--- src/rtl/countdown_pkg.sv ---
// countdown_pkg: shared states, field codes, limits and wrap helper for hms_countdown.
package countdown_pkg;
    typedef enum logic [2:0] {ST_IDLE, ST_SET, ST_RUN, ST_PAUSE, ST_DONE} state_t;

    localparam logic [1:0] FIELD_NONE  = 2'd0;
    localparam logic [1:0] FIELD_SECS  = 2'd1;
    localparam logic [1:0] FIELD_MINS  = 2'd2;
    localparam logic [1:0] FIELD_HOURS = 2'd3;

    localparam logic [5:0] SECS_MAX  = 6'd59;
    localparam logic [5:0] MINS_MAX  = 6'd59;
    localparam logic [5:0] HOURS_MAX = 6'd23;

    function automatic logic [5:0] inc_wrap(input logic [5:0] v, input logic [5:0] max);
        return (v == max) ? 6'd0 : v + 6'd1;
    endfunction
endpackage

--- src/rtl/tick_prescaler.sv ---
// tick_prescaler: divides clk by TICK_DIV while run is high, freezing otherwise.
module tick_prescaler #(
    parameter int TICK_DIV = 50_000_000
) (
    input  logic clk,
    input  logic reset,
    input  logic run,
    input  logic restart,
    output logic tick
);
    localparam int W = (TICK_DIV > 1) ? $clog2(TICK_DIV) : 1;
    localparam logic [W-1:0] LAST = W'(TICK_DIV - 1);

    logic [W-1:0] r_cnt;

    assign tick = run && (r_cnt == LAST);

    always_ff @(posedge clk) begin
        if (reset || restart)
            r_cnt <= '0;
        else if (run)
            r_cnt <= tick ? '0 : r_cnt + 1'b1;
    end
endmodule

--- src/rtl/hms_countdown.sv ---
// hms_countdown: programmable h:m:s countdown with set/run/pause/done control.
// COUNTDOWN_AUTORELOAD_EN: reaching zero reloads the preset and keeps running.
module hms_countdown
    import countdown_pkg::*;
#(
    parameter int TICK_DIV = 50_000_000
) (
    input  logic       clk,
    input  logic       reset,
    input  logic       start_pause,
    input  logic       set_mode,
    input  logic       inc,
    input  logic       clear,
    output logic [5:0] secs,
    output logic [5:0] mins,
    output logic [5:0] hours,
    output logic [1:0] field_sel,
    output logic       running,
    output logic       done
);
    state_t     r_state;
    logic [5:0] r_secs, r_mins, r_hours;
    logic [5:0] r_ps_s, r_ps_m, r_ps_h;
    logic [1:0] r_field;
    logic       r_running, r_done;

    logic       w_clr, w_set, w_sp, w_inc, w_ps_zero, w_last, w_tick, w_run, w_restart;
    logic [5:0] w_ns_s, w_ns_m, w_ns_h, w_dec_s, w_dec_m, w_dec_h;

    // Only the highest-priority pulse is allowed to act.
    assign w_clr = clear;
    assign w_set = set_mode & ~clear;
    assign w_sp  = start_pause & ~clear & ~set_mode;
    assign w_inc = inc & ~clear & ~set_mode & ~start_pause;

    assign w_ps_zero = (r_ps_s == 6'd0) && (r_ps_m == 6'd0) && (r_ps_h == 6'd0);
    assign w_last    = (r_hours == 6'd0) && (r_mins == 6'd0) && (r_secs == 6'd1);

    always_comb begin
        w_ns_s = (r_state == ST_IDLE && w_clr) ? 6'd0 :
                 (r_state == ST_SET && w_inc && r_field == FIELD_SECS) ? inc_wrap(r_ps_s, SECS_MAX) : r_ps_s;
        w_ns_m = (r_state == ST_IDLE && w_clr) ? 6'd0 :
                 (r_state == ST_SET && w_inc && r_field == FIELD_MINS) ? inc_wrap(r_ps_m, MINS_MAX) : r_ps_m;
        w_ns_h = (r_state == ST_IDLE && w_clr) ? 6'd0 :
                 (r_state == ST_SET && w_inc && r_field == FIELD_HOURS) ? inc_wrap(r_ps_h, HOURS_MAX) : r_ps_h;
        w_dec_s = (r_secs == 6'd0) ? SECS_MAX : r_secs - 6'd1;
        w_dec_m = (r_secs != 6'd0) ? r_mins : (r_mins == 6'd0) ? MINS_MAX : r_mins - 6'd1;
        w_dec_h = (r_secs == 6'd0 && r_mins == 6'd0) ? r_hours - 6'd1 : r_hours;
    end

    // Pausing or aborting freezes the prescaler in that same cycle.
    assign w_run     = (r_state == ST_RUN) && !w_sp && !w_clr;
    assign w_restart = (r_state == ST_IDLE) && w_sp && !w_ps_zero;

    tick_prescaler #(.TICK_DIV(TICK_DIV)) u_prescaler (
        .clk    (clk),
        .reset  (reset),
        .run    (w_run),
        .restart(w_restart),
        .tick   (w_tick)
    );

    always_ff @(posedge clk) begin
        if (reset) begin
            r_state   <= ST_IDLE;
            {r_secs, r_mins, r_hours} <= '0;
            {r_ps_s, r_ps_m, r_ps_h}  <= '0;
            r_field   <= FIELD_NONE;
            r_running <= 1'b0;
            r_done    <= 1'b0;
        end else begin
            r_ps_s <= w_ns_s;
            r_ps_m <= w_ns_m;
            r_ps_h <= w_ns_h;
            r_done <= 1'b0;
            case (r_state)
                ST_IDLE: begin
                    {r_secs, r_mins, r_hours} <= {w_ns_s, w_ns_m, w_ns_h};
                    if (w_set) begin
                        r_state <= ST_SET;
                        r_field <= FIELD_SECS;
                    end else if (w_restart) begin
                        r_state   <= ST_RUN;
                        r_running <= 1'b1;
                    end
                end
                ST_SET: begin
                    {r_secs, r_mins, r_hours} <= {w_ns_s, w_ns_m, w_ns_h};
                    if (w_clr || (w_set && r_field == FIELD_HOURS)) begin
                        r_state <= ST_IDLE;
                        r_field <= FIELD_NONE;
                    end else if (w_set)
                        r_field <= r_field + 2'd1;
                end
                ST_RUN: begin
                    if (w_clr) begin
                        r_state   <= ST_IDLE;
                        r_running <= 1'b0;
                        {r_secs, r_mins, r_hours} <= {r_ps_s, r_ps_m, r_ps_h};
                    end else if (w_sp) begin
                        r_state   <= ST_PAUSE;
                        r_running <= 1'b0;
                    end else if (w_tick && w_last) begin
                        r_done <= 1'b1;
`ifdef COUNTDOWN_AUTORELOAD_EN
                        {r_secs, r_mins, r_hours} <= {r_ps_s, r_ps_m, r_ps_h};
`else
                        {r_secs, r_mins, r_hours} <= '0;
                        r_state   <= ST_DONE;
                        r_running <= 1'b0;
`endif
                    end else if (w_tick)
                        {r_secs, r_mins, r_hours} <= {w_dec_s, w_dec_m, w_dec_h};
                end
                ST_PAUSE: begin
                    if (w_clr) begin
                        r_state <= ST_IDLE;
                        {r_secs, r_mins, r_hours} <= {r_ps_s, r_ps_m, r_ps_h};
                    end else if (w_sp) begin
                        r_state   <= ST_RUN;
                        r_running <= 1'b1;
                    end
                end
                ST_DONE: begin
                    if (w_clr || w_sp) begin
                        r_state <= ST_IDLE;
                        {r_secs, r_mins, r_hours} <= {r_ps_s, r_ps_m, r_ps_h};
                    end else
                        r_done <= 1'b1;
                end
                default: r_state <= ST_IDLE;
            endcase
        end
    end

    assign secs      = r_secs;
    assign mins      = r_mins;
    assign hours     = r_hours;
    assign field_sel = r_field;
    assign running   = r_running;
    assign done      = r_done;
endmodule

--- config.mk ---
export PLATFORM = ihp-sg13g2
export DESIGN_NAME = hms_countdown
export DESIGN_NICKNAME = d
export VERILOG_FILES = /design/src/rtl/countdown_pkg.sv /design/src/rtl/tick_prescaler.sv /design/src/rtl/hms_countdown.sv
export SDC_FILE = /design/constraint.sdc
export NUM_CORES = 1
export LEC_CHECK = 0
export ABC_AREA = 1
export BUFFER_PORTS_ARGS = -buffer_cell sg13g2_buf_2
export CAP_MARGIN = 10
export CORE_ASPECT_RATIO = 0.8
export CORE_UTILIZATION = 45
export CTS_BUF_LIST = sg13g2_buf_16
export CTS_CLUSTER_DIAMETER = 200
export DETAILED_ROUTE_END_ITERATION = 8
export GPL_TIMING_DRIVEN = 0
export SLEW_MARGIN = 20
export SYNTH_ARGS = -nofsm -noshare
export SYNTH_HDL_FRONTEND = slang
export SYNTH_SLANG_ARGS = --single-unit
--- constraint.sdc ---
create_clock -name clk -period 2.56 [get_ports clk]
set_input_delay 0.384 -clock clk [delete_from_list [all_inputs] [get_ports clk]]
set_output_delay 0.384 -clock clk [all_outputs]
set_load 0.01 [all_outputs]
==> metrics, run 1 <==
outcome complete, but fails checks; failing checks fanout limit; Final setup viols 0; clock sinks around 70; start point of the worst min-delay path running$_SDFFE_PP0P_; DRT Pass-1 Iters 4; initial drt markers approximately 170; f_max between 0.4 and 0.5 GHz; most common cell after layout, fill and taps aside inv_1; end of the worst hold path running$_SDFFE_PP0P_; Routed WL per cell approximately 22 um; critical-path maximum fanout 8; Slew @ Worst Pin ~430 ps; P_leak between 0.4 and 0.5 uW; Starting Density 46.3%; Top Ports 28; clk buf depth 2; Die Span X 180 um; drt drc 0; nets@finish 685; root buffer cell buf_16; R2R depth 15; RSZ-0062 raised after global routing no; global-route wire length before repair 24300 um; initial antenna violation count 0; Slowest-stage cell, CP nor2_1; Die Footprint roughly 27000 um2; Setup TNS 0 ps; Layout area overhead 21.4%; post-route setup slack roughly 330 ps; hold buffers post-CTS 0; vias in the first global route between 3000 and 4000; Antenna diodes 0; CP max stage delay between 200 and 250 ps; Chip Height 151 um; setup slack, reg-to-reg roughly 330 ps; syn_area_per_cell approximately 14 um2; Crit path arrival time approximately 2300 ps; final max-slew violation count 0; layout cell share with drive strength beyond 1 roughly 12%; Routed Metal4 length approximately 400 um; kind of start point of the critical path register; largest net degree at the start of global routing 17; Avg Vias per Cell approximately 5.6; Min Clock Period, post-route about 2200 ps; WS Path Type reg2reg; Gate Count Post-Synth 556; max-fanout violation count 1; Metal3 wire len approximately 7400 um; Placer Congestion 0.471; CTS tree done; Placed Area 8420 um2; worst hold path stage count 2; # Post-CTS Setup Buffers 0; register area share after synthesis 44.4%; H-tree Lvls 4; gr ovfl total 0; Final Hold Vio Count 0; Reg-to-Reg End hours[2]$_SDFFE_PP0P_; PostCTS Resize Cnt 0; FF+latch count, synth between 60 and 70; FP Rows 30; clk slew on worst S/H paths 20 ps; cell mode on critical path inv_1; synth warn 1; Design Power around 3300 uW; WP data required ~2700 ps; Tcrit/Tclk final 87.3%; Rel. slew slack 82.9%; Taps Inserted 0; Worst setup EP type register; reg2reg start r_state[2]$_SDFFE_PP0P_; DRT antenna net count 0; unique cell type count in the Yosys netlist 32; total track usage 7.67%; final WL around 15000 um; Netlist Area Pre-Place 7620 um2; worst path cell trace nor2_2 -> buf_4 -> buf_1 -> inv_1 -> buf_1 -> nor2_1 -> inv_1 -> nor2_1 -> inv_1 -> nand2_1 -> inv_1 -> a22oi_1 -> nor2b_1 -> nand2_1 -> nor2b_1; HP Class reg2reg; CORE AREA between 15000 and 20000 um2; VDD IR max 3.49 mV; Fin Clk Skew about 8.2 ps; pwr dens approximately 360 nW/um2; pre-CTS WS 213 ps; detailed-route via count between 3000 and 4000; Clk Latency, worst-skew pair approximately 220 ps; hpwl dp 11700 um; max cap viols 0; DRT Metal2 WL 7180 um; design area around 9000 um2; I/O Buffers 26; cts bufs inserted 17; commonest cells after routing, fill and taps aside inv_1 (83), nor2_1 (75), dfrbpq_1 (69), tiehi (69), nand2_1 (61)
## critical path, delay by kind of cell (launching register included)
family	cells	cell delay, ps
AOI/OAI and AO/OA	1	120
DFF	1	230
buffers and inverters	7	1030
and+or+nand+nor	7	750
## per-layer routing
layer	track usage (%)	part of all wire, %
Metal5	0	0.21
Metal4	0	2.7
Metal3	13.5	49
Metal2	17.6	48
## report_power, final
group	internal, uW	switching (uW)
logic	125	233
clock network	969	398
registers	1530	32.6
total	2620	664
## sequential cells by signal (all words and copies together) (netlist names)
| name | flops |
|---|---|
| hours | 6 |
| u_prescaler.r_cnt | 26 |
| done | 1 |
| field_sel | 2 |
| secs | 6 |
| r_ps_s | 6 |
| mins | 6 |
| r_ps_m | 6 |
| running | 1 |
| r_state | 3 |
| r_ps_h | 6 |
## worst max path at each step
stage / from / endpoint / slack (ps) / depth (start not counted)
global placement: clear / hours[1]$_SDFFE_PP0P_ / 420 / 11
CTS: r_state[2]$_SDFFE_PP0P_ / hours[2]$_SDFFE_PP0P_ / 300 / 15
floorplan: clear / u_prescaler.r_cnt[16]$_SDFFE_PP0P_ / 900 / 14
global route: r_state[2]$_SDFFE_PP0P_ / hours[2]$_SDFFE_PP0P_ / 80 / 15
finish: r_state[2]$_SDFFE_PP0P_ / hours[2]$_SDFFE_PP0P_ / 330 / 15
detailed placement: clear / hours[1]$_SDFFE_PP0P_ / 210 / 16
## logic make-up after synthesis
family / count (synthesis) / synth area share [%]
and+or+nand+nor: 286 / 33.3
AOI/OAI and AO/OA: 95 / 12.1
buffers and inverters: 89 / 7.01
DFF: 69 / 44.4
xor gates and xnor gates: 16 / 3.05
other: 1 / 0.0953
## cells in the mapped netlist (all sizes together)
cell type,count,share of area (%)
and3,3,0.50
nor2b,26,3.3
inv,75,5.4
tiehi,1,0.095
a221oi,7,1.3
nand2,71,7.2
or2,1,0.12
nand4,13,1.9
nor3,42,6.0
xor2,2,0.38
dfrbpq,69,44
a22oi,6,0.85
nor4,11,1.7
nor2,83,8.3
xnor2,14,2.7
nand2b,9,1.1
a21oi,37,4.6
and2,8,0.95
a21o,1,0.17
buf,14,1.6
o21ai,44,5.2
nand3b,1,0.17
nand3,18,2.1
## through the flow
stage	std cells	utilization, %	hold WS, ps
floorplan	624	-	273
global placement	650	50.8	284
detailed placement	660	51.2	283
CTS	688	56.3	300
global route	688	56.3	318
finish	688	56.3	291
## cell type report
class	instances	area, um2
clock buffers	17	771
repair buffers	36	308
flip-flops and latches	69	3380
multi-input cells	397	3690
clock inverters	11	59.9
inverters	75	414
fillers	968	7190
plain buffers	14	120
tie cells	69	501
No activity file was read; power rests on OpenSTA's default activity.
==> run 2: changes to the inputs <==
CELL_PAD_IN_SITES_DETAIL_PLACEMENT = 1   (was not set)
CELL_PAD_IN_SITES_GLOBAL_PLACEMENT = 2   (was not set)
CORE_UTILIZATION = 42   (was 45)
PLACE_DENSITY_LB_ADDON = 0.1   (was not set)
==> metrics, run 2 (synthesized netlist as in run 1, its figures left out) <==
outcome complete, but fails checks; failing checks fanout limit; Rel. slew slack between 80% and 90%; initial antenna violation count 0; CORE AREA ~18000 um2; Avg Vias per Cell between 5 and 6; clk buf depth 2; layout cell share with drive strength beyond 1 around 13%; pwr dens around 360 nW/um2; final core occ between 50 and 60%; Tcrit/Tclk final about nine tenths; clock sinks just under 70; Final Hold Vio Count 0; grt Metal3 use about 16%; Min Clock Period, post-route ~2300 ps; WP data required 2670 ps; Routed WL per cell around 25 um; DRT Pass-1 Iters 4; GR Util Metal4 less than 1%; Die Span X between 150 and 200 um; max cap viols 0; CTS tree done; HP Class reg2reg; Antenna diodes 0; setup slack, reg-to-reg 310 ps; Starting Density roughly 43%; kind of start point of the critical path register; root buffer cell buf_16; global-route wire length before repair between 20000 and 30000 um; VDD IR max around 3.8 mV; H-tree Lvls 4; commonest cells after routing, fill and taps aside inv_1 (83), nor2_1 (74), dfrbpq_1 (69), tiehi (69), nand2_1 (61); critical-path maximum fanout 8; area occupied by multi-input gates roughly 3700 um2; P_leak about 0.50 uW; FF+latch area about 3400 um2; Final setup viols 0; initial drt markers between 100 and 150; DRT antenna net count 0; gr ovfl total 0; Setup TNS 0 ps; f_max around 0.44 GHz; WS Path Type reg2reg; GRT Max-Usage Layer Metal2; reg2reg start r_state[2]$_SDFFE_PP0P_; detailed-route via count between 3000 and 4000; CP Launch Point r_state[2]$_SDFFE_PP0P_; Chip Height about 160 um; Worst setup EP type register; Metal2 layer usage reported by global route between 10% and 20%; Fin Clk Skew between 15 and 20 ps; FP Rows 31; Die Footprint around 29000 um2; R2R depth 15; fill count about 1300; most common cell after layout, fill and taps aside inv_1; hpwl dp ~14000 um; max-fanout violation count 1; clk slew on worst S/H paths around 20 ps; RSZ-0062 raised after global routing no; Layout area overhead 21.5%; final WL about 17000 um; vias in the first global route 4317; Clk Latency, worst-skew pair ~220 ps; cts bufs inserted 17; # Post-CTS Setup Buffers 0; hold buffers post-CTS 0; Most flops, register u_prescaler.r_cnt; I/O Buffers 26; Largest register FFs 26; Placer Congestion 0.468; largest net degree at the start of global routing 17; Reg-to-Reg End hours[2]$_SDFFE_PP0P_; drt drc 0; Crit path arrival time approximately 2400 ps; Taps Inserted 0; nets@finish 685; Top Ports 28; Setup crit end hours[2]$_SDFFE_PP0P_; PostCTS Resize Cnt 0; final max-slew violation count 0; total track usage around 8.6%; Slew @ Worst Pin between 400 and 500 ps
==> run 2: cell count changes in the layout (fill, tap and decap cells not counted) <==
cell / previous run / this run
nor2_2: 8 / 9
nor2_1: 75 / 74
==> run 2: power by group <==
group	total [uW]	internal, uW	switching, uW
Combinational	373	125	247
Sequential	1560	1530	34.3
Clock	1380	969	407
==> run 2: worst min path at each step <==
stage,cells after the start,start,end
3_3_place_gp,2,running$_SDFFE_PP0P_,running$_SDFFE_PP0P_
5_1_grt,2,u_prescaler.r_cnt[24]$_SDFFE_PP0P_,u_prescaler.r_cnt[24]$_SDFFE_PP0P_
4_1_cts,2,running$_SDFFE_PP0P_,running$_SDFFE_PP0P_
2_1_floorplan,2,u_prescaler.r_cnt[20]$_SDFFE_PP0P_,u_prescaler.r_cnt[20]$_SDFFE_PP0P_
6_report,2,running$_SDFFE_PP0P_,running$_SDFFE_PP0P_
3_5_place_dp,2,running$_SDFFE_PP0P_,running$_SDFFE_PP0P_
==> run 2: critical path, cell delays in order, from the launching register on <==
cell	delay, ps
dfrbpq_1	240
nor2_2	80
buf_4	110
buf_1	220
inv_1	130
buf_1	230
nor2_1	90
inv_1	100
nor2_2	180
inv_1	150
nand2_1	70
inv_1	140
a22oi_1	140
nor2b_1	130
nand2_1	50
nor2b_1	80
==> run 2: layout make-up <==
type,count,share of cell area [%]
flip-flops and latches,69,36.5
clock inverters,11,0.647
repair buffers,36,3.33
plain buffers,14,1.29
clock buffers,17,8.33
tie cells,69,5.41
multi-input cells,397,40.0
inverters,75,4.47
==> run 2: per-stage QoR <==
stage / power, uW / cells / setup WS (ps) / cell area, um2 / hold WS [ps]
finish: 3310 / 688 / 305 / 9250 / 288
global route: 3440 / 688 / 145 / 9250 / 319
CTS: 3330 / 688 / 209 / 9250 / 296
detailed placement: 1940 / 660 / 104 / 8420 / 289
global placement: 1920 / 650 / 363 / 8340 / 279
floorplan: 1810 / 624 / 897 / 8110 / 273
==> run 2: routing by layer <==
layer   vias to the layer above  wire [um]
Metal4                        2        156
Metal1                     2074          -
Metal2                     1784       8420
Metal3                       43       8710
Metal5                        -         14
==> run 3: changes to the inputs <==
SYNTH_HIERARCHICAL = 1   (was not set)
==> metrics, run 3 <==
outcome complete, but fails checks; failing checks fanout limit; Reg-to-Reg End mins[3]$_SDFFE_PP0P_; Die Span X ~190 um; max-fanout violation count 1; Gate Count Post-Synth approximately 600; initial antenna violation count 0; FP Rows 32; kind of start point of the critical path register; most common cell after layout, fill and taps aside nand2_1; final WL between 15000 and 20000 um; Slowest-stage cell, CP dfrbpq_2; pwr dens 343 nW/um2; Routed WL per cell about 25 um; Netlist Area Pre-Place between 7000 and 8000 um2; unique cell type count in the Yosys netlist 29; Setup TNS 0 ps; clk buf depth 2; drt drc 0; Avg Vias per Cell approximately 5.6; worst path cell trace nor3_2 -> nand2_2 -> nor2_2 -> nand4_1 -> nor4_2 -> nand4_1 -> nor2_2 -> nand2_2 -> nor2_2 -> nand2_2 -> nor3_2 -> nand2_2 -> buf_8 -> nand3_1 -> buf_1 -> nand2_2 -> buf_4 -> buf_4 -> nand2_1 -> nand2_1 -> a21oi_1; Taps Inserted 0; start point of the worst min-delay path u_prescaler/r_cnt[23]$_SDFFE_PP0P_; cell mode on critical path nand2_2; Most flops, register u_prescaler/r_cnt; worst hold path stage count 2; RSZ-0062 raised after global routing yes; Yosys top cell by area dfrbpq_1; Starting Density roughly 43%; Largest register FFs 26; Clk Latency, worst-skew pair 220 ps; total track usage around 9.0%; f_max about 0.42 GHz; Crit path arrival time 2480 ps; HP Class reg2reg; Placed Area 8690 um2; root buffer cell buf_16; DRT Metal2 WL roughly 9400 um; Rel. slew slack 88.4%; detailed-route via count about 4200; design area 9790 um2; CTS tree done; Metal3 wire len between 9000 and 10000 um; Die Footprint 29600 um2; CORE AREA around 18000 um2; Fin Clk Skew between 4 and 5 ps; largest net degree at the start of global routing 17; P_leak 0.508 uW; post-route setup slack 164 ps; VDD IR max 8.12 mV; gr ovfl total 0; Tcrit/Tclk final a little over nine tenths; R2R depth 21; layout cell share with drive strength beyond 1 between 10% and 20%; Top Ports 28; end of the worst hold path u_prescaler/r_cnt[23]$_SDFFE_PP0P_; Routed Metal4 length approximately 280 um; register area share after synthesis 42.9%; Final Hold Vio Count 0; Slew @ Worst Pin about 290 ps; final hold slack 306 ps; WS Path Type reg2reg; synth warn 4; uppermost routed layer Metal5; Synth Flop Type dfrbpq_1; DRT antenna net count 0; setup slack, reg-to-reg between 150 and 200 ps; cell family with most CP delay simple AND/OR/NAND/NOR gates; Min Clock Period, post-route ~2400 ps; nets@finish around 750; max cap viols 0; pre-CTS WS -875 ps; critical-path maximum fanout 8; Chip Height around 160 um; Worst setup EP type register; clock sinks just under 70; H-tree Lvls 4; Buf+Inv Stages, Crit Path 4; I/O Buffers 26; WP data required approximately 2600 ps; FF+latch count, synth 69; vias in the first global route 4471; post-synth top area share between 40% and 50%; hpwl dp around 15000 um; Placer Congestion 0.487; Final setup viols 0; FF+latch area ~3400 um2; area occupied by multi-input gates 3960 um2; synth top area cells dfrbpq_1 (43%), nand2_1 (8.6%), nor2_1 (8.6%); final max-slew violation count 0; top cells by count, synth nand2_1 (93), nor2_1 (93), inv_1 (76); cts bufs inserted 17; Antenna diodes 0; global-route wire length before repair 30100 um; DRT Pass-1 Iters 4; fill count 1375; initial drt markers 231; CP max stage delay about 210 ps; commonest cells after routing, fill and taps aside nand2_1 (91), nor2_1 (90), inv_1 (85), tiehi (69), dfrbpq_1 (66); clk slew on worst S/H paths around 30 ps; syn_area_per_cell around 13 um2; Layout area overhead 24.2%; reg2reg start r_state[2]$_SDFFE_PP0P_; Design Power between 3000 and 4000 uW
==> run 3: cell count changes after synthesis, sizes merged, moves of 5 or more <==
| cell | previous run | this run |
|---|---|---|
| nor3 | 42 | 55 |
| nor4 | 11 | 6 |
| nand2 | 71 | 104 |
| nor2 | 83 | 101 |
| o21ai | 44 | 30 |
| nor2b | 26 | 19 |
| a221oi | 7 | 1 |
| nand3 | 18 | 30 |
==> run 3: timing repair <==
item                                    4_1_cts  5_1_grt
hold buffers                                  0        0
gates resized for setup                       9       14
pin swaps                                     4       10
endpoints found under the setup margin       28       24
setup buffers                                 9       15
==> run 3: area by class of cell <==
type / instances / area share (%)
multi-input cells: 437 / 40.4
tie cells: 69 / 5.12
clock buffers: 17 / 7.88
clock inverters: 11 / 0.612
flip-flops and latches: 69 / 34.6
inverters: 79 / 4.52
plain buffers: 11 / 1.45
repair buffers: 62 / 5.43
==> run 3: worst max path at each step <==
stage,to,startpoint,slack [ps],cells past startpoint
after global routing,mins[3]$_SDFFE_PP0P_,r_state[1]$_SDFFE_PP0P_,-60,22
final,mins[3]$_SDFFE_PP0P_,r_state[2]$_SDFFE_PP0P_,160,21
after CTS,mins[3]$_SDFFE_PP0P_,r_state[1]$_SDFFE_PP0P_,20,22
after detailed placement,hours[0]$_SDFFE_PP0P_,clear,-880,20
after global placement,hours[0]$_SDFFE_PP0P_,clear,-650,18
after floorplan,hours[2]$_SDFFE_PP0P_,clear,250,19
==> run 3: worst min-delay path, cell delays in order, from the launching register on <==
cell,delay [ps]
dfrbpq_1,160
inv_1,50
a21oi_1,60
==> run 3: report_power, final <==
part,switching (uW),internal [uW],total (uW)
Combinational,270,154,424
Sequential,30.7,1530,1560
Clock,405,969,1370
Total,705,2650,3350
==> run 3: kinds of logic (layout without fill, tap and decap cells) <==
kind of cell,Yosys count,after routing,synth area share (%)
and+or+nand+nor,346,346,37.9
DFF,69,69,42.9
AOI/OAI and AO/OA,77,77,9.11
xor gates and xnor gates,14,14,2.58
other,2,69,0.184
buffers and inverters,90,180,7.32
==> run 3: routing by layer <==
layer | track usage, % | vias up
Metal4 | 0 | 2
Metal1 | - | 2239
Metal2 | 20.9 | 1901
Metal5 | 0 | -
Metal3 | 15.7 | 61
==> run 3: metrics by stage <==
stage | util [%] | cells
global placement | 46.6 | 691
floorplan | - | 665
finish | 53.0 | 755
global route | 53.0 | 755
detailed placement | 47.1 | 703
CTS | 52.2 | 740
